==> config.mk <==
export PLATFORM = asap7
export DESIGN_NAME = mult_div_unit
export DESIGN_NICKNAME = d
export VERILOG_FILES = /design/src/rtl/mult_div_unit.sv
export SDC_FILE = /design/constraint.sdc
export NUM_CORES = 1
export LEC_CHECK = 0
export BUFFER_PORTS_ARGS = -buffer_cell BUFx2_ASAP7_75t_R
export CAP_MARGIN = 20
export CORE_UTILIZATION = 45
export CORNER = BC
export DETAILED_ROUTE_END_ITERATION = 10
export PLACE_DENSITY = 0.67
export SLEW_MARGIN = 0
export SYNTH_ARGS = -nofsm -noshare
export SYNTH_HDL_FRONTEND = slang
export SYNTH_SLANG_ARGS = --single-unit
==> constraint.sdc <==
# times in ps, capacitances in fF
create_clock -name clk -period 620 [get_ports clk]
set_clock_uncertainty 5 [all_clocks]
set_input_delay 124 -clock clk [delete_from_list [all_inputs] [get_ports clk]]
set_output_delay 124 -clock clk [all_outputs]
set_load 1 [all_outputs]
==> src/rtl/mult_div_unit.sv <==
// mult_div_unit: iterative MIPS multiply/divide unit with HI/LO registers.
//
// Runs MULT/MULTU (shift-add) and DIV/DIVU (restoring shift-subtract) on
// operand magnitudes, one step per cycle for WIDTH cycles, and sign-fixes the
// result on the final step edge. It also services MTHI/MTLO writes while idle,
// and raises a combinational stall when an instruction needing the unit
// arrives while it is busy.
//
// Ports:
//   clk, rst        clock, asynchronous active-high reset
//   start, op       issue MULT(00)/MULTU(01)/DIV(10)/DIVU(11)
//   a, b            rs / rt operands
//   hi_wr, lo_wr    MTHI / MTLO requests, data on wdata
//   mf_req          an MFHI/MFLO sits in EX this cycle
//   hi, lo          HI / LO registers
//   busy            operation in progress
//   stall           freeze PC, IF/ID and ID/EX while busy and the unit is needed
module mult_div_unit #(
  parameter int WIDTH = 32
) (
  input  logic             clk,
  input  logic             rst,
  input  logic             start,
  input  logic [1:0]       op,
  input  logic [WIDTH-1:0] a,
  input  logic [WIDTH-1:0] b,
  input  logic             hi_wr,
  input  logic             lo_wr,
  input  logic [WIDTH-1:0] wdata,
  input  logic             mf_req,
  output logic [WIDTH-1:0] hi,
  output logic [WIDTH-1:0] lo,
  output logic             busy,
  output logic             stall
);
  localparam int CW = $clog2(WIDTH);

  typedef enum logic [1:0] {IDLE, MUL, DIV} state_t;

  state_t             state_q;
  logic [CW-1:0]      cnt_q;
  logic [WIDTH-1:0]   ma_q, mb_q;      // |multiplicand| / |divisor|
  logic [2*WIDTH-1:0] acc_q, acc_d;    // MUL: product; DIV: {rem, quot}
  logic               neg_q, rneg_q;   // negate product/quotient; negate remainder
  logic [WIDTH-1:0]   hi_q, lo_q;

  logic               sgn;
  logic [WIDTH-1:0]   abs_a, abs_b;
  logic [WIDTH:0]     msum, dtmp;
  logic [WIDTH-1:0]   ddiff;
  logic               dge;
  logic [2*WIDTH-1:0] mul_nxt, div_nxt, prod_fix;
  logic [WIDTH-1:0]   q_fix, r_fix;
  logic               last;

  assign sgn   = ~op[0];
  assign abs_a = (sgn && a[WIDTH-1]) ? -a : a;
  assign abs_b = (sgn && b[WIDTH-1]) ? -b : b;

  // Shift-add: add multiplicand to the upper half when the LSB is set,
  // then shift the whole accumulator (carry included) right by one.
  assign msum    = {1'b0, acc_q[2*WIDTH-1:WIDTH]} + {1'b0, ma_q & {WIDTH{acc_q[0]}}};
  assign mul_nxt = {msum, acc_q[WIDTH-1:1]};

  // Restoring divide: shift the next dividend bit into the remainder and
  // subtract when it fits. A zero divisor always "fits", giving all-ones
  // quotient and the dividend as remainder.
  assign dtmp    = {acc_q[2*WIDTH-1:WIDTH], acc_q[WIDTH-1]};
  assign dge     = dtmp >= {1'b0, mb_q};
  assign ddiff   = dtmp[WIDTH-1:0] - mb_q;   // exact when dge holds
  assign div_nxt = {(dge ? ddiff : dtmp[WIDTH-1:0]), acc_q[WIDTH-2:0], dge};

  assign acc_d    = (state_q == MUL) ? mul_nxt : div_nxt;
  assign prod_fix = neg_q  ? -mul_nxt : mul_nxt;
  assign q_fix    = neg_q  ? -div_nxt[WIDTH-1:0] : div_nxt[WIDTH-1:0];
  assign r_fix    = rneg_q ? -div_nxt[2*WIDTH-1:WIDTH] : div_nxt[2*WIDTH-1:WIDTH];
  assign last     = (cnt_q == CW'(WIDTH-1));

  always_ff @(posedge clk or posedge rst) begin
    if (rst) begin
      state_q <= IDLE;
      cnt_q   <= '0;
      ma_q    <= '0;
      mb_q    <= '0;
      acc_q   <= '0;
      neg_q   <= 1'b0;
      rneg_q  <= 1'b0;
      hi_q    <= '0;
      lo_q    <= '0;
    end else begin
      case (state_q)
        IDLE: begin
          if (start) begin
            ma_q    <= abs_a;
            mb_q    <= abs_b;
            neg_q   <= sgn & (a[WIDTH-1] ^ b[WIDTH-1]);
            rneg_q  <= sgn & a[WIDTH-1];
            acc_q   <= op[1] ? {{WIDTH{1'b0}}, abs_a} : {{WIDTH{1'b0}}, abs_b};
            cnt_q   <= '0;
            state_q <= op[1] ? DIV : MUL;
          end else begin
            if (hi_wr) hi_q <= wdata;
            if (lo_wr) lo_q <= wdata;
          end
        end
        MUL, DIV: begin
          acc_q <= acc_d;
          cnt_q <= cnt_q + 1'b1;
          if (last) begin
            state_q <= IDLE;
            if (state_q == MUL) begin
              hi_q <= prod_fix[2*WIDTH-1:WIDTH];
              lo_q <= prod_fix[WIDTH-1:0];
            end else begin
              hi_q <= r_fix;
              lo_q <= q_fix;
            end
          end
        end
        default: state_q <= IDLE;
      endcase
    end
  end

  assign hi    = hi_q;
  assign lo    = lo_q;
  assign busy  = (state_q != IDLE);
  assign stall = busy & (start | hi_wr | lo_wr | mf_req);
endmodule

==> asap7_excerpts/config.mk <==
# From asap7/config.mk (excerpt)
# A value set with ?= is a default, which the design's own settings replace.
export DONT_USE_CELLS          = *x1p*_ASAP7* *xp*_ASAP7*
export DONT_USE_CELLS          += SDF* ICG*
export IO_PLACER_H             ?= M4
export IO_PLACER_V             ?= M5
export MIN_ROUTING_LAYER       ?= M2
export MIN_CLK_ROUTING_LAYER   ?= M4
export MAX_ROUTING_LAYER       ?= M7
==> asap7_excerpts/tech.lef <==
# From asap7/lef/asap7_tech_1x_201209.lef (excerpt)
LAYER M2
  TYPE ROUTING ;
  DIRECTION HORIZONTAL ;
  WIDTH 0.018 ;
  PITCH 0.045 0.036 ;
END M2
LAYER M3
  TYPE ROUTING ;
  DIRECTION VERTICAL ;
  PITCH 0.036 ;
  WIDTH 0.018 ;
END M3
LAYER M4
  TYPE ROUTING ;
  DIRECTION HORIZONTAL ;
  PITCH 0.048 ;
  WIDTH 0.024 ;
END M4
LAYER M5
  TYPE ROUTING ;
  DIRECTION VERTICAL ;
  PITCH 0.048 ;
  WIDTH 0.024 ;
END M5
LAYER M6
  TYPE ROUTING ;
  DIRECTION HORIZONTAL ;
  PITCH 0.064 ;
  WIDTH 0.032 ;
END M6
LAYER M7
  TYPE ROUTING ;
  DIRECTION VERTICAL ;
  PITCH 0.064 ;
  WIDTH 0.032 ;
  TYPE ROUTING ;
  DIRECTION VERTICAL ;
END M7
# From asap7/lef/asap7sc7p5t_28_R_1x_220121a.lef (excerpt)
SITE asap7sc7p5t
  CLASS CORE ;
  SIZE 0.054 BY 0.270 ;
END asap7sc7p5t
==> asap7_excerpts/setRC.tcl <==
# From asap7/setRC.tcl (excerpt)
# kohm/um and fF/um, for estimates until the routed wires are extracted.
set_layer_rc -layer M2 -resistance 4.62311E-02 -capacitance 1.84542E-01
set_layer_rc -layer M3 -resistance 3.63251E-02 -capacitance 1.53955E-01
set_layer_rc -layer M4 -resistance 2.03083E-02 -capacitance 1.89434E-01
set_layer_rc -layer M5 -resistance 1.93005E-02 -capacitance 1.71593E-01
set_layer_rc -layer M6 -resistance 1.18619E-02 -capacitance 1.76146E-01
set_layer_rc -layer M7 -resistance 1.25311E-02 -capacitance 1.47030E-01
set_wire_rc -signal -resistance 3.23151E-02 -capacitance 1.73323E-01
set_wire_rc -clock -resistance 5.13971E-02 -capacitance 1.44549E-01
==> asap7_excerpts/cells.lib <==
/* Excerpt of the cell library that the flow read, with its values unchanged. Cells: for some kinds
   of gate, the type with the most total area after synthesis of the first run. Some cells of the
   worst setup path after synthesis of the first run are included. Some of that path's arcs have
   their delay table, in full. All files have the units and conditions of the first. Other cells,
   attributes and tables are omitted. */
/* asap7/lib/NLDM/asap7sc7p5t_AO_RVT_FF_nldm_211120.lib.gz */
library (asap7sc7p5t_AO_RVT_FF_nldm_211120) {
  delay_model : table_lookup;
  capacitive_load_unit (1,ff);
  leakage_power_unit : "1pW";
  time_unit : "1ps";
  voltage_unit : "1V";
  input_threshold_pct_fall : 50;
  input_threshold_pct_rise : 50;
  nom_temperature : 0;
  nom_voltage : 0.77;
  output_threshold_pct_fall : 50;
  output_threshold_pct_rise : 50;
  slew_lower_threshold_pct_fall : 10;
  slew_lower_threshold_pct_rise : 10;
  slew_upper_threshold_pct_fall : 90;
  slew_upper_threshold_pct_rise : 90;
  operating_conditions (PVT_0P77V_0C) {
    process : 1;
    temperature : 0;
    voltage : 0.77;
  }
  cell (AO21x1_ASAP7_75t_R) {
    area : 0.08748;
    leakage_power () {
      value : 82.0151;
    }
    pin (Y) {
      direction : output;
      function : "(A1 * A2) + (B)";
    }
    pin (A1) {
      direction : input;
      capacitance : 0.620008;
    }
    pin (A2) {
      direction : input;
      capacitance : 0.634173;
    }
    pin (B) {
      direction : input;
      capacitance : 0.634463;
    }
  }
}
/* asap7/lib/NLDM/asap7sc7p5t_SIMPLE_RVT_FF_nldm_211120.lib.gz */
library (asap7sc7p5t_SIMPLE_RVT_FF_nldm_250407) {
  lu_table_template (delay_template_7x7) {
    variable_1 : input_net_transition;
    variable_2 : total_output_net_capacitance;
  }
  cell (AND4x1_ASAP7_75t_R) {
    area : 0.10206;
    pin (Y) {
      direction : output;
      function : "(A * B * C * D)";
      timing () {
        related_pin : "D";
        timing_sense : positive_unate;
        timing_type : combinational;
        cell_rise (delay_template_7x7) {
          index_1 ("5, 10, 20, 40, 80, 160, 320");
          index_2 ("0.72, 1.44, 2.88, 5.76, 11.52, 23.04, 46.08");
          values ( \
            "21.5407, 24.4278, 29.2699, 37.665, 53.196, 83.5155, 143.911", \
            "22.1376, 25.022, 29.858, 38.2563, 53.791, 84.1086, 144.489", \
            "23.1777, 26.0617, 30.894, 39.2961, 54.8279, 85.1505, 145.556", \
            "24.6138, 27.5692, 32.4811, 40.9674, 56.5559, 86.8762, 147.269", \
            "26.7493, 29.7651, 34.758, 43.3363, 59.0565, 89.5232, 149.919", \
            "29.9204, 33.1069, 38.3001, 47.0652, 62.9146, 93.4259, 153.977", \
            "34.1975, 37.717, 43.3561, 52.6223, 68.9572, 99.7136, 160.329" \
          );
        }
      }
    }
    pin (A) {
      direction : input;
      capacitance : 0.65759;
    }
    pin (B) {
      direction : input;
      capacitance : 0.613859;
    }
    pin (C) {
      direction : input;
      capacitance : 0.612111;
    }
    pin (D) {
      direction : input;
      capacitance : 0.630056;
    }
  }
  cell (NOR2x1_ASAP7_75t_R) {
    area : 0.08748;
    pin (Y) {
      direction : output;
      function : "(!A * !B)";
      timing () {
        related_pin : "A";
        timing_sense : negative_unate;
        timing_type : combinational;
        cell_rise (delay_template_7x7) {
          index_1 ("5, 10, 20, 40, 80, 160, 320");
          index_2 ("0.72, 1.44, 2.88, 5.76, 11.52, 23.04, 46.08");
          values ( \
            "6.86443, 8.7756, 12.5136, 19.903, 34.6269, 64.0376, 122.84", \
            "8.09743, 10.0696, 13.8263, 21.2394, 35.9857, 65.4102, 124.214", \
            "9.68593, 12.0373, 16.2116, 23.694, 38.4751, 67.9067, 126.715", \
            "11.8207, 14.7139, 19.708, 28.227, 43.2802, 72.8003, 131.671", \
            "14.3046, 18.1744, 24.5239, 34.8944, 52.2046, 82.3969, 141.324", \
            "17.0951, 22.3245, 30.7872, 44.084, 65.2124, 100.05, 160.623", \
            "20.6172, 27.5904, 38.7637, 56.2782, 83.3718, 126.063, 195.986" \
          );
        }
      }
    }
    pin (A) {
      direction : input;
      capacitance : 1.08944;
    }
    pin (B) {
      direction : input;
      capacitance : 1.10419;
    }
  }
  cell (XNOR2x2_ASAP7_75t_R) {
    area : 0.16038;
    cell_leakage_power : 154.365;
    leakage_power () {
      value : 154.365;
    }
    pin (Y) {
      direction : output;
      function : "(A * B) + (!A * !B)";
    }
    pin (A) {
      direction : input;
      capacitance : 1.08224;
    }
    pin (B) {
      direction : input;
      capacitance : 1.01434;
    }
  }
}
/* asap7/lib/NLDM/asap7sc7p5t_SEQ_RVT_FF_nldm_220123.lib */
library (asap7sc7p5t_SEQ_RVT_FF_nldm_220123) {
  cell (DFFASRHQNx1_ASAP7_75t_R) {
    area : 0.37908;
    leakage_power () {
      value : 190.671;
    }
    pin (QN) {
      direction : output;
      function : "IQN";
    }
    pin (CLK) {
      direction : input;
      capacitance : 0.503152;
    }
    pin (D) {
      direction : input;
      capacitance : 0.623429;
    }
    pin (RESETN) {
      direction : input;
      capacitance : 0.802909;
    }
    pin (SETN) {
      direction : input;
      capacitance : 1.16446;
    }
    ff (IQN,IQNN) {
      clear : "!SETN";
      clocked_on : "CLK";
      next_state : "!D";
      preset : "!RESETN";
    }
  }
}
Use of the excerpt's cells after synthesis of the first run
Cells by type
  DFFASRHQNx1: count 201, area 76.195 sq um
  XNOR2x2: count 263, area 42.180 sq um
  AO21x1: count 240, area 20.995 sq um
  NOR2x1: count 101, area 8.835 sq um
  AND4x1: count 43, area 4.389 sq um
  other types (40): count 1797, area 179.247 sq um
  all cells: count 2645, area 331.841 sq um

Cell delays on the worst setup path before layout of the first run
OpenSTA, ideal clock, no wires.
Start of the path
  kind: flip-flop to flip-flop
  clock arrival at the launching flip-flop: 0.0 ps
Arc by arc
  DFFASRHQNx1: timing arc CLK to QN, transitions rise to fall, slew at the input 0.0 ps, load capacitance 1.15 fF, arc delay 37.3 ps
  BUFx2: timing arc A to Y, transitions fall to fall, slew at the input 17.2 ps, load capacitance 6.22 fF, arc delay 23.8 ps
  BUFx3: timing arc A to Y, transitions fall to fall, slew at the input 18.5 ps, load capacitance 9.22 fF, arc delay 23.6 ps
  BUFx3: timing arc A to Y, transitions fall to fall, slew at the input 18.4 ps, load capacitance 9.93 fF, arc delay 24.2 ps
  BUFx2: timing arc A to Y, transitions fall to fall, slew at the input 19.6 ps, load capacitance 7.94 fF, arc delay 26.6 ps
  BUFx2: timing arc A to Y, transitions fall to fall, slew at the input 22.6 ps, load capacitance 7.99 fF, arc delay 27.5 ps
  BUFx2: timing arc A to Y, transitions fall to fall, slew at the input 22.9 ps, load capacitance 7.56 fF, arc delay 27.0 ps
  BUFx2: timing arc A to Y, transitions fall to fall, slew at the input 21.8 ps, load capacitance 8.74 fF, arc delay 28.2 ps
  NOR2x1: timing arc A to Y, transitions fall to rise, slew at the input 24.6 ps, load capacitance 2.24 fF, arc delay 15.1 ps
  FAx1: timing arc B to CON, transitions rise to fall, slew at the input 20.6 ps, load capacitance 3.32 fF, arc delay 27.5 ps
  AO21x1: timing arc A2 to Y, transitions fall to fall, slew at the input 41.6 ps, load capacitance 0.53 fF, arc delay 20.8 ps
  AO221x1: timing arc C to Y, transitions fall to fall, slew at the input 7.2 ps, load capacitance 1.48 fF, arc delay 24.2 ps
  AO32x1: timing arc B2 to Y, transitions fall to fall, slew at the input 13.0 ps, load capacitance 2.80 fF, arc delay 29.7 ps
  AO22x1: timing arc B2 to Y, transitions fall to fall, slew at the input 18.4 ps, load capacitance 2.88 fF, arc delay 27.4 ps
  OA211x2: timing arc A1 to Y, transitions fall to fall, slew at the input 18.3 ps, load capacitance 3.67 fF, arc delay 29.2 ps
  XOR2x2: timing arc A to Y, transitions fall to rise, slew at the input 16.8 ps, load capacitance 0.63 fF, arc delay 25.2 ps
  AND4x1: timing arc D to Y, transitions rise to rise, slew at the input 6.7 ps, load capacitance 1.73 fF, arc delay 25.6 ps
  AND5x1: timing arc B to Y, transitions rise to rise, slew at the input 16.6 ps, load capacitance 3.03 fF, arc delay 35.2 ps
  AND4x1: timing arc C to Y, transitions rise to rise, slew at the input 25.4 ps, load capacitance 1.74 fF, arc delay 27.9 ps
  AND3x1: timing arc A to Y, transitions rise to rise, slew at the input 16.7 ps, load capacitance 1.72 fF, arc delay 22.5 ps
  AO21x1: timing arc A1 to Y, transitions rise to rise, slew at the input 15.0 ps, load capacitance 1.01 fF, arc delay 14.9 ps
  XNOR2x2: timing arc B to Y, transitions rise to rise, slew at the input 9.6 ps, load capacitance 0.57 fF, arc delay 20.2 ps
  AO221x1: timing arc B1 to Y, transitions rise to rise, slew at the input 6.4 ps, load capacitance 0.62 fF, arc delay 17.0 ps
  OA22x2: timing arc B2 to Y, transitions rise to rise, slew at the input 9.4 ps, load capacitance 0.62 fF, arc delay 15.7 ps
End of the path
  arrival time: 596.5 ps
  required time: 600.4 ps
  slack: 3.9 ps

==> results of run 1 <==
==> cell usage in the layout (no fill, tap or decap), drive strengths merged, types with 104 or more instances in the layout <==
| master | n |
|---|---|
| BUF | 217 |
| OR2 | 104 |
| NAND2 | 137 |
| TIEHI | 201 |
| XNOR2 | 263 |
| AND3 | 136 |
| OA21 | 182 |
| INV | 193 |
| AND2 | 165 |
| AO21 | 240 |
| DFFASRHQN | 201 |
==> where the power goes <==
group          switching (mW)  total (mW)  internal, mW
clock network           0.205       0.433         0.228
logic                    2.76        5.83          3.07
registers               0.496        1.37         0.870
total                    3.46        7.63          4.17
==> final timing paths <==
| kind | endpoint | startpoint | cells past startpoint |
|---|---|---|---|
| min in group asynchronous | acc_q[43] | rst | 2 |
| hold reg to reg | lo[6] | lo[6] | 1 |
| setup reg to reg | hi[26] | mb_q[13] | 14 |
| setup / recovery | hi[26] | mb_q[13] | 14 |
| max in group asynchronous | ma_q[27] | rst | 3 |
| hold / removal | lo[6] | lo[6] | 1 |
==> cells by family after synthesis <==
| group | count (synthesis) |
|---|---|
| AO/OA/AOI/OAI | 831 |
| XOR/XNOR | 326 |
| adder cells (fa/ha/maj) | 30 |
| buffers and inverters | 390 |
| flip-flops | 201 |
| other | 1 |
| AND/OR/NAND/NOR | 866 |
==> layout make-up <==
class                           count  share of cell area (%)
Clock buffer                       17                    1.37
Clock inverter                      7                   0.251
Inverter                          187                    2.33
Multi-Input combinational cell   2053                    65.6
Sequential cell                   201                    21.5
Tap cell                          251                    2.07
Tie cell                          201                    2.48
Timing Repair Buffer              200                    4.43
==> flip-flops by register name, summed over array words and instances, names as in the netlist <==
signal / flops
acc_q: 64
hi: 32
lo: 32
ma_q: 32
mb_q: 32
cnt_q: 5
state_q: 2
neg_q: 1
rneg_q: 1
==> routing by layer <==
| metal | vias up | wire (um) | global-route usage [%] |
|---|---|---|---|
| M1 | 9582 | - | - |
| M2 | 15500 | 3860 | 35.3 |
| M3 | 2557 | 4710 | 26.5 |
| M4 | 156 | 1520 | 4.13 |
| M5 | 2 | 192 | 1.76 |
| M6 | 0 | 0 | 0 |
| M7 | - | 0 | 0 |
==> metrics by stage <==
step / worst slack [ps] / std cells
finish: 80.8 / 3117
global route: 75.6 / 3117
CTS: 92.1 / 3115
detailed placement: 72.1 / 3091
global placement: 75.2 / 3091
floorplan: 3.87 / 2845
==> impl_metrics.csv, run 1 <==
group,metric,value,unit
floorplanning,dieArea,850,sq um
sta,period_share,87.0,%
sta,hold_viol,0,
final_layout,diodes,0,
floorplanning,dieHeight,29.2,um
clock_tree,htreeDepth,1,
floorplanning,core_area,732,sq um
sta,maxSlewViolCount,0,
setup_path,r2r_slack,81,ps
synth,ys.warnings.count,1,
synth,ys_ff_latch,201,
sta,slew_headroom,11.5,%
route,vias,27800,
synth,synth.avg_cell_area,0.125,sq um
synth,netlist_top_cells_count,"263 x XNOR2x2, 240 x AO21x1, 201 x DFFASRHQNx1",
setup_path,cp_top_family,"simple AND/OR/NAND/NOR gates",
setup_path,cp_common_cell,"XNOR2x2",
route,drt_wl_total,10300,um
synth,synthAdderAreaFrac,1.23,%
synth,netlist.area_leader.share,23.0,%
sta,finalSetupViolations,0,
placement,io_buffers,169,
final_layout,multiInputGateArea,232,sq um
synth,synth_comb_area_leader,"compound AO/OA/AOI/OAI gates",
setup_path,crit_slowest_cell,"DFFASRHQNx1",
clock_tree,post_cts_resized,0,
placement,hpwl,8130,um
sta,hold_slack,34.2,ps
synth,async_flop_share,100,%
final_layout,fill_cells,3743,
synth,yosysTopAreaCell,"DFFASRHQNx1",
route,routedWlPerCell,3.30,um
synth,synth_compound_area_share,29.1,%
final_layout,area_growth,6.74,%
route,via_per_inst,8.92,
sta,rsz0062_at_grt,"no",
grt,grt_pass1_wl,14600,um
clock_tree,clk_pin_slew,16,ps
setup_path,cp_slowest_stage_delay,72,ps
placement,placed_area,348,sq um
sta,fin_crit,539,ps
grt,grt_start_max_net_pins,84,
clock_tree,cts_inserted_buffers,14,
clock_tree,ctsHoldBuffers,0,
grt,grtUsageTotal,13.8,%
final_layout,drive_above_1_share,41.7,%
setup_path,worstSetupStartpointType,"register",
setup_path,cp.arrival,582,ps
synth,synth-simple-area-share,23.9,%
worst_hold_path,min_path_type,"register to register",
clock_tree,tritoncts,"done",
clock_tree,cts.sinks,201,
final_layout,nets,2964,
power_and_ir_drop,power_density,21500,mW/mm^2
sta,fmax,1850,MHz
floorplanning,io_pins,170,
route,dr.pass1.iters,4,
route,postRouteAntennaNets,0,
setup_path,cp-end-kind,"register",
clock_tree,cts_root_buf,"BUFx8",
power_and_ir_drop,leakage,217,nW
run_status,status,"finished, final reports clean",
synth,syn_inst,2645,
power_and_ir_drop,report.power.total,7.63,mW
sta,setup_tns,0,ps
sta,worst_slew_pin_slew,283,ps
clock_tree,clock_latency,68,ps
final_layout,seqCellArea,76.2,sq um
placement,place.gp.congestion,0.631,
synth,ys_seq_area_share,23.0,%
setup_path,path_buf_inv,0,
final_layout,final_util,48.4,%
setup_path,worstPathRequired,663,ps
clock_tree,clock_path_buffers,3,
route,drc_errors,0,
setup_path,worstSetupPathType,"register to register",
synth,ys_types,45,
synth,syn-cell-area,332,sq um
floorplanning,fp.dieW,29.2,um
run,drv_cap,0,
synth,synthTopCellsByArea,"DFFASRHQNx1 23%, XNOR2x2 13%, AO21x1 6.3%",
power_and_ir_drop,irDropWorstVdd,8200,uV
grt,grt_pass1_vias,23200,
setup_path,worstPathMaxFanout,19,
setup_path,crit_chain,"XNOR2x2 -> AND4x1 -> AND3x1 -> AND4x1 -> AO211x2 -> AO21x1 -> OA21x2 -> XNOR2x2 -> AND5x2 -> AND3x1 -> AO31x2 -> XNOR2x2 -> AO221x1 -> OA21x2",
clock_tree,cts_setup_buffers,0,
final_layout,design_area,354,sq um
synth,synth_ff_type,"DFFASRHQNx1",
floorplanning,start_util,45.3,%
grt,grt_remaining_overflow,0,
route,drtIter0Drc,804,
synth,synth.most_common_cell,"XNOR2x2",
floorplanning,rows,100,
synth,synth-xor-area-share,15.8,%
Power figures use the tool's default switching activity.
==> run 2: changes to the inputs <==
- CORE_UTILIZATION: 45 -> 57
- PLACE_DENSITY: 0.67 -> 0.81
==> run 2 against run 1 <==
Net effect:
- flip-flop and latch count unchanged
- register-to-register slack got worse by 12 ps
- sequential power barely moved
- wire length decreased by 7.3%
- final area decreased by 1.1%
- die area down 20%
- fmax fell by 2.1%
- power decreased by 1.2%
- via count is 0.95% lower
- first-iteration DRC count increased by 11%
- global-route usage is 2.4 points higher
- utilization grew 12 points
- critical path type unchanged
- largest cell class unchanged
- largest power group unchanged
==> impl_metrics.csv, run 2 (same netlist as run 1, synthesis figures left out) <==
group,metric,value,unit
route,drtIter0Drc,893,
clock_tree,cts_inserted_buffers,13,
grt,grt_pass1_wl,13800,um
power_and_ir_drop,seq_power_share,18.1,%
sta,worst_slew_pin_slew,228,ps
power_and_ir_drop,irDropWorstVdd,8310,uV
power_and_ir_drop,power_density,21500,mW/mm^2
setup_path,cp_slowest_stage_delay,70,ps
setup_path,r2r_start,"acc_q[0]",
sta,rsz0062_at_grt,"no",
power_and_ir_drop,leakage,215,nW
grt,grtUsageTotal,16.2,%
route,drc_errors,0,
floorplanning,start_util,57.3,%
sta,finalSetupViolations,0,
floorplanning,core_area,579,sq um
power_and_ir_drop,power_frac_comb,76.8,%
final_layout,layout_commonest_cell,"XNOR2x2",
worst_hold_path,min_path_type,"register to register",
worst_hold_path,hp-start,"lo[0]",
route,routedWlPerCell,3.14,um
clock_tree,tritoncts,"done",
setup_path,cp.arrival,592,ps
clock_tree,clock_latency,67,ps
final_layout,area_growth,5.59,%
power_and_ir_drop,p_int,4.13,mW
clock_tree,clk_pin_slew,14,ps
grt,grt-busiest-layer,"M2",
power_and_ir_drop,switching_power,3.40,mW
grt,grt_start_max_net_pins,78,
sta,hold_slack,34.1,ps
clock_tree,ctsHoldBuffers,0,
final_layout,drive_above_1_share,41.5,%
route,postRouteAntennaNets,0,
final_layout,nets,2957,
setup_path,crit_chain,"BUFx6f -> OAI21x1 -> AND4x1 -> OA31x2 -> AOI221x1 -> OA211x2 -> XOR2x2 -> AND4x1 -> AND5x1 -> AND4x1 -> AND3x1 -> AO21x1 -> XNOR2x2 -> AO221x1 -> OA22x2",
setup_path,worstSetupStartpointType,"register",
setup_path,crit_slowest_cell,"DFFASRHQNx1",
grt,use_m4,5.13,%
run,drv_cap,0,
sta,fin_crit,551,ps
setup_path,crit_start,"acc_q[0]",
floorplanning,io_pins,170,
setup_path,worstSetupPathType,"register to register",
setup_path,worstPathRequired,661,ps
clock_tree,post_cts_resized,0,
clock_tree,cts_setup_buffers,0,
power_and_ir_drop,switching_share,45.1,%
sta,maxSlewViolCount,0,
placement,io_buffers,169,
worst_hold_path,min_delay_path_depth,1,
grt,gr-usage-m3,31.0,%
clock_tree,cts_root_buf,"BUFx8",
setup_path,reg2reg_depth,15,
setup_path,cp-end-kind,"register",
placement,place.gp.congestion,0.644,
final_layout,diodes,0,
grt,grt_pass1_vias,23100,
setup_path,worstPathMaxFanout,77,
final_layout,regMostFlops,"acc_q",
route,drt_wl_total,9530,um
clock_tree,htreeDepth,1,
sta,setup_tns,0,ps
floorplanning,rows,89,
clock_tree,cts.sinks,201,
route,dr.pass1.iters,5,
sta,hold_viol,0,
route,vias,27600,
clock_tree,clock_path_buffers,3,
grt,grt_remaining_overflow,0,
setup_path,cp_num_cells,15,
setup_path,cp_common_cell,"AND4x1",
power_and_ir_drop,clkPwrFrac,5.2,%
sta,fmax,1810,MHz
sta,slew_headroom,28.6,%
floorplanning,fp.dieW,26.1,um
floorplanning,dieHeight,26.1,um
grt,m2_usage,40.3,%
final_layout,final_cell_mix,"263 x XNOR2x2, 240 x AO21x1, 201 x DFFASRHQNx1, 201 x TIEHIx1, 184 x INVx1",
run_status,status,"finished, final reports clean",
placement,hpwl,7600,um
floorplanning,dieArea,683,sq um
setup_path,path_buf_inv,1,
sta,period_share,88.9,%
route,via_per_inst,9.08,
setup_path,cp_top_family,"compound AO/OA/AOI/OAI gates",
final_layout,largest_reg_flops,64,
-- run 2: routing by layer --
metal | up-vias | wire, um | share of wire [%]
M1 | 9566 | - | -
M3 | 3079 | 4310 | 45
M2 | 14600 | 3070 | 32
M4 | 252 | 1790 | 19
M7 | - | 0 | 0
M6 | 0 | 10 | 0.10
M5 | 10 | 343 | 3.6
-- run 2: final cells by class --
class / instances / area (sq um)
Tap cell: 178 / 5.19
Clock buffer: 16 / 4.27
Timing Repair Buffer: 194 / 14.7
Inverter: 187 / 8.24
Sequential cell: 201 / 76.2
Fill cell: 2975 / 228
Clock inverter: 5 / 0.729
Tie cell: 201 / 8.79
Multi-Input combinational cell: 2053 / 232
-- run 2: per-stage QoR --
stage / instance area (sq um) / instances / setup WS, ps / power [mW] / util (%)
final: 350 / 3035 / 69.0 / 7.53 / 60.5
after global routing: 350 / 3035 / 79.1 / 7.69 / 60.5
after CTS: 350 / 3034 / 95.2 / 7.42 / 60.5
after detailed placement: 345 / 3013 / 71.1 / 7.03 / 59.6
after global placement: 345 / 3013 / 75.3 / 6.96 / 59.6
after floorplan: 341 / 2845 / 3.87 / 6.37 / -
-- run 2: power by group through the flow --
| stage | combinational [mW] | sequential (mW) | clock (mW) |
|---|---|---|---|
| final | 5.78 | 1.36 | 0.389 |
| after global routing | 5.92 | 1.37 | 0.401 |
| after CTS | 5.68 | 1.35 | 0.388 |
| after detailed placement | 5.67 | 1.36 | 0 |
| after global placement | 5.61 | 1.35 | 0 |
| after floorplan | 5.30 | 1.07 | 0 |
-- run 2: worst register-to-register path: cells and delay by family, from the launching register on --
family | cells | stage delay, ps
AO/OA/AOI/OAI | 7 | 221
XOR/XNOR | 2 | 54
buffers and inverters | 1 | 31
flip-flops | 1 | 70
AND/OR/NAND/NOR | 5 | 150
-- run 2: worst paths after layout --
check,end,slack (ps)
max,hi[29],69
min,lo[0],34
max reg2reg,hi[29],69
min reg2reg,lo[0],34
max in group asynchronous,acc_q[28],384
min in group asynchronous,hi[8],84
==> run 3: changes to the inputs <==
- CORE_UTILIZATION: 57 -> 65
- CTS_CLUSTER_SIZE: unset -> 30
- PLACE_DENSITY: 0.81 -> 0.87
- clock period: 620 -> 660 ps (I/O delays scaled with it)
==> run 3 against run 2 <==
Net effect:
- die area down 11%
- count of clock-buffer cells in the layout unchanged
- power down 6.0%
- setup slack better by 25 ps
- critical path depth unchanged
- hold slack better by 0.31 ps
- utilization up 8.8 points
- fmax down 2.7%
- flip-flop and latch count unchanged
- wire length down 1.3%
- sequential share of layout area about the same
- combinational power down 5.7%
==> impl_metrics.csv, run 3 (same netlist as run 1, synthesis figures left out) <==
group,metric,value,unit
setup_path,worstPathRequired,703,ps
final_layout,seqCellArea,76.2,sq um
route,drc_errors,0,
route,routedWlPerCell,3.12,um
final_layout,layout_commonest_cell,"XNOR2x2",
final_layout,area_growth,5.47,%
clock_tree,cts_setup_buffers,0,
placement,place.gp.congestion,0.661,
clock_tree,post_cts_resized,0,
route,drtIter0Drc,963,
sta,finalSetupViolations,0,
placement,hpwl,7460,um
final_layout,diodes,0,
power_and_ir_drop,report.power.total,7.08,mW
final_layout,regMostFlops,"acc_q",
power_and_ir_drop,power_density,20200,mW/mm^2
clock_tree,clock_path_buffers,3,
route,dr.pass1.iters,6,
power_and_ir_drop,irDropWorstVdd,8250,uV
sta,hold_viol,0,
sta,period_share,85.8,%
clock_tree,tritoncts,"done",
clock_tree,clk_pin_slew,16,ps
clock_tree,ctsHoldBuffers,0,
sta,fmax,1770,MHz
clock_tree,cts_root_buf,"BUFx8",
setup_path,r2r-end,"hi[29]",
clock_tree,clock_latency,67,ps
setup_path,cp.arrival,610,ps
placement,io_buffers,169,
worst_hold_path,min_path_type,"register to register",
final_layout,stdcell_count,3020,
run_status,status,"finished, final reports clean",
sta,slew_headroom,2.78,%
placement,dp_cells,2997,
final_layout,multiInputGateArea,232,sq um
setup_path,worstSetupStartpointType,"register",
setup_path,worstPathMaxFanout,73,
route,vias,27800,
floorplanning,start_util,65.8,%
run,drv_cap,0,
sta,maxSlewViolCount,0,
final_layout,final_cell_mix,"263 x XNOR2x2, 240 x AO21x1, 201 x DFFASRHQNx1, 201 x TIEHIx1, 184 x INVx1",
floorplanning,dieHeight,24.6,um
grt,grtUsageTotal,18.0,%
setup_path,worstSetupPathType,"register to register",
final_layout,nets,2953,
grt,grt_pass1_vias,23700,
floorplanning,io_pins,170,
final_layout,fill_cells,2543,
route,drt_wl_total,9410,um
route,postRouteAntennaNets,0,
worst_hold_path,hold_end,"lo[7]",
setup_path,r2r_slack,94,ps
worst_hold_path,hp-start,"lo[7]",
setup_path,r2r_start,"acc_q[0]",
setup_path,reg2reg_depth,15,
clock_tree,cts.sinks,201,
floorplanning,rows,83,
power_and_ir_drop,leakage,215,nW
sta,fin_crit,566,ps
clock_tree,cts_inserted_buffers,13,
worst_hold_path,min_delay_path_depth,1,
floorplanning,dieArea,605,sq um
floorplanning,core_area,505,sq um
grt,grt_pass1_wl,13800,um
sta,worst_slew_pin_slew,311,ps
grt,grt_start_max_net_pins,83,
sta,rsz0062_at_grt,"no",
final_layout,largest_reg_flops,64,
sta,setup_tns,0,ps
route,via_per_inst,9.20,
setup_path,cp-end-kind,"register",
floorplanning,fp.dieW,24.6,um
grt,grt_remaining_overflow,0,
final_layout,drive_above_1_share,41.4,%
clock_tree,htreeDepth,1,
==> run 3: cell count changes in the layout (fill, tap and decap cells not counted) <==
cell     change
BUFx8        +1
BUFx16f      +1
BUFx3        -8
INVx4        -1
INVx5        +2
BUFx2        +1
BUFx6f       +3
BUFx12       -2
==> run 3: how the worst max path moves through the flow <==
stage / from / endpoint / cells past startpoint
floorplan: acc_q[0] / hi[29] / 23
global placement: b[1] / acc_q[30] / 14
detailed placement: b[1] / acc_q[30] / 14
CTS: acc_q[0] / hi[29] / 15
global route: acc_q[0] / hi[29] / 15
finish: acc_q[0] / hi[29] / 15
==> run 3: metal layers <==
metal	global-route usage, %	up-vias	wire length [um]
M2	42.2	14700	2790
M7	0.414	-	25
M6	0.0510	4	7
M4	6.43	288	1830
M1	-	9559	-
M5	4.52	14	389
M3	35.0	3188	4370
==> run 3: power by group <==
| part | total (mW) | internal [mW] | switching [mW] |
|---|---|---|---|
| Combinational | 5.45 | 2.89 | 2.55 |
| Clock | 0.357 | 0.177 | 0.180 |
| Sequential | 1.28 | 0.817 | 0.462 |
| Total | 7.08 | 3.89 | 3.20 |
==> run 3: cell type report <==
type                       count  area share [%]
multi-input combinational   2053            66.4
sequential                   201            21.8
timing repair buffer         190            4.23
tie                          201            2.51
inverter                     187            2.35
tap                          166            1.38
clock buffer                  16            1.16
clock inverter                 6           0.242
==> run 3: through the flow <==
stage                     utilization (%)  cell area (sq um)  hold WS (ps)  setup slack, ps
final                                69.4                350          34.4             93.6
after global routing                 69.4                350          35.4             91.2
after CTS                            69.3                350          34.5              121
after detailed placement             68.3                345          34.3              102
after global placement               68.3                345          33.7              108
after floorplan                         -                341          32.2             43.9
==> run 3: worst max-delay path, cell delays in order (launching register included) <==
cell and delay [ps]:
DFFASRHQNx1 71, BUFx3 43, OA21x2 40, OR4x1 31, AO31x2 21, OR3x1 21, OA211x2 29, XOR2x2 27
AND4x1 28, AND5x1 38, AND4x1 29, AND3x1 24, AO21x1 16, XNOR2x2 21, AO221x1 18, OA22x2 16
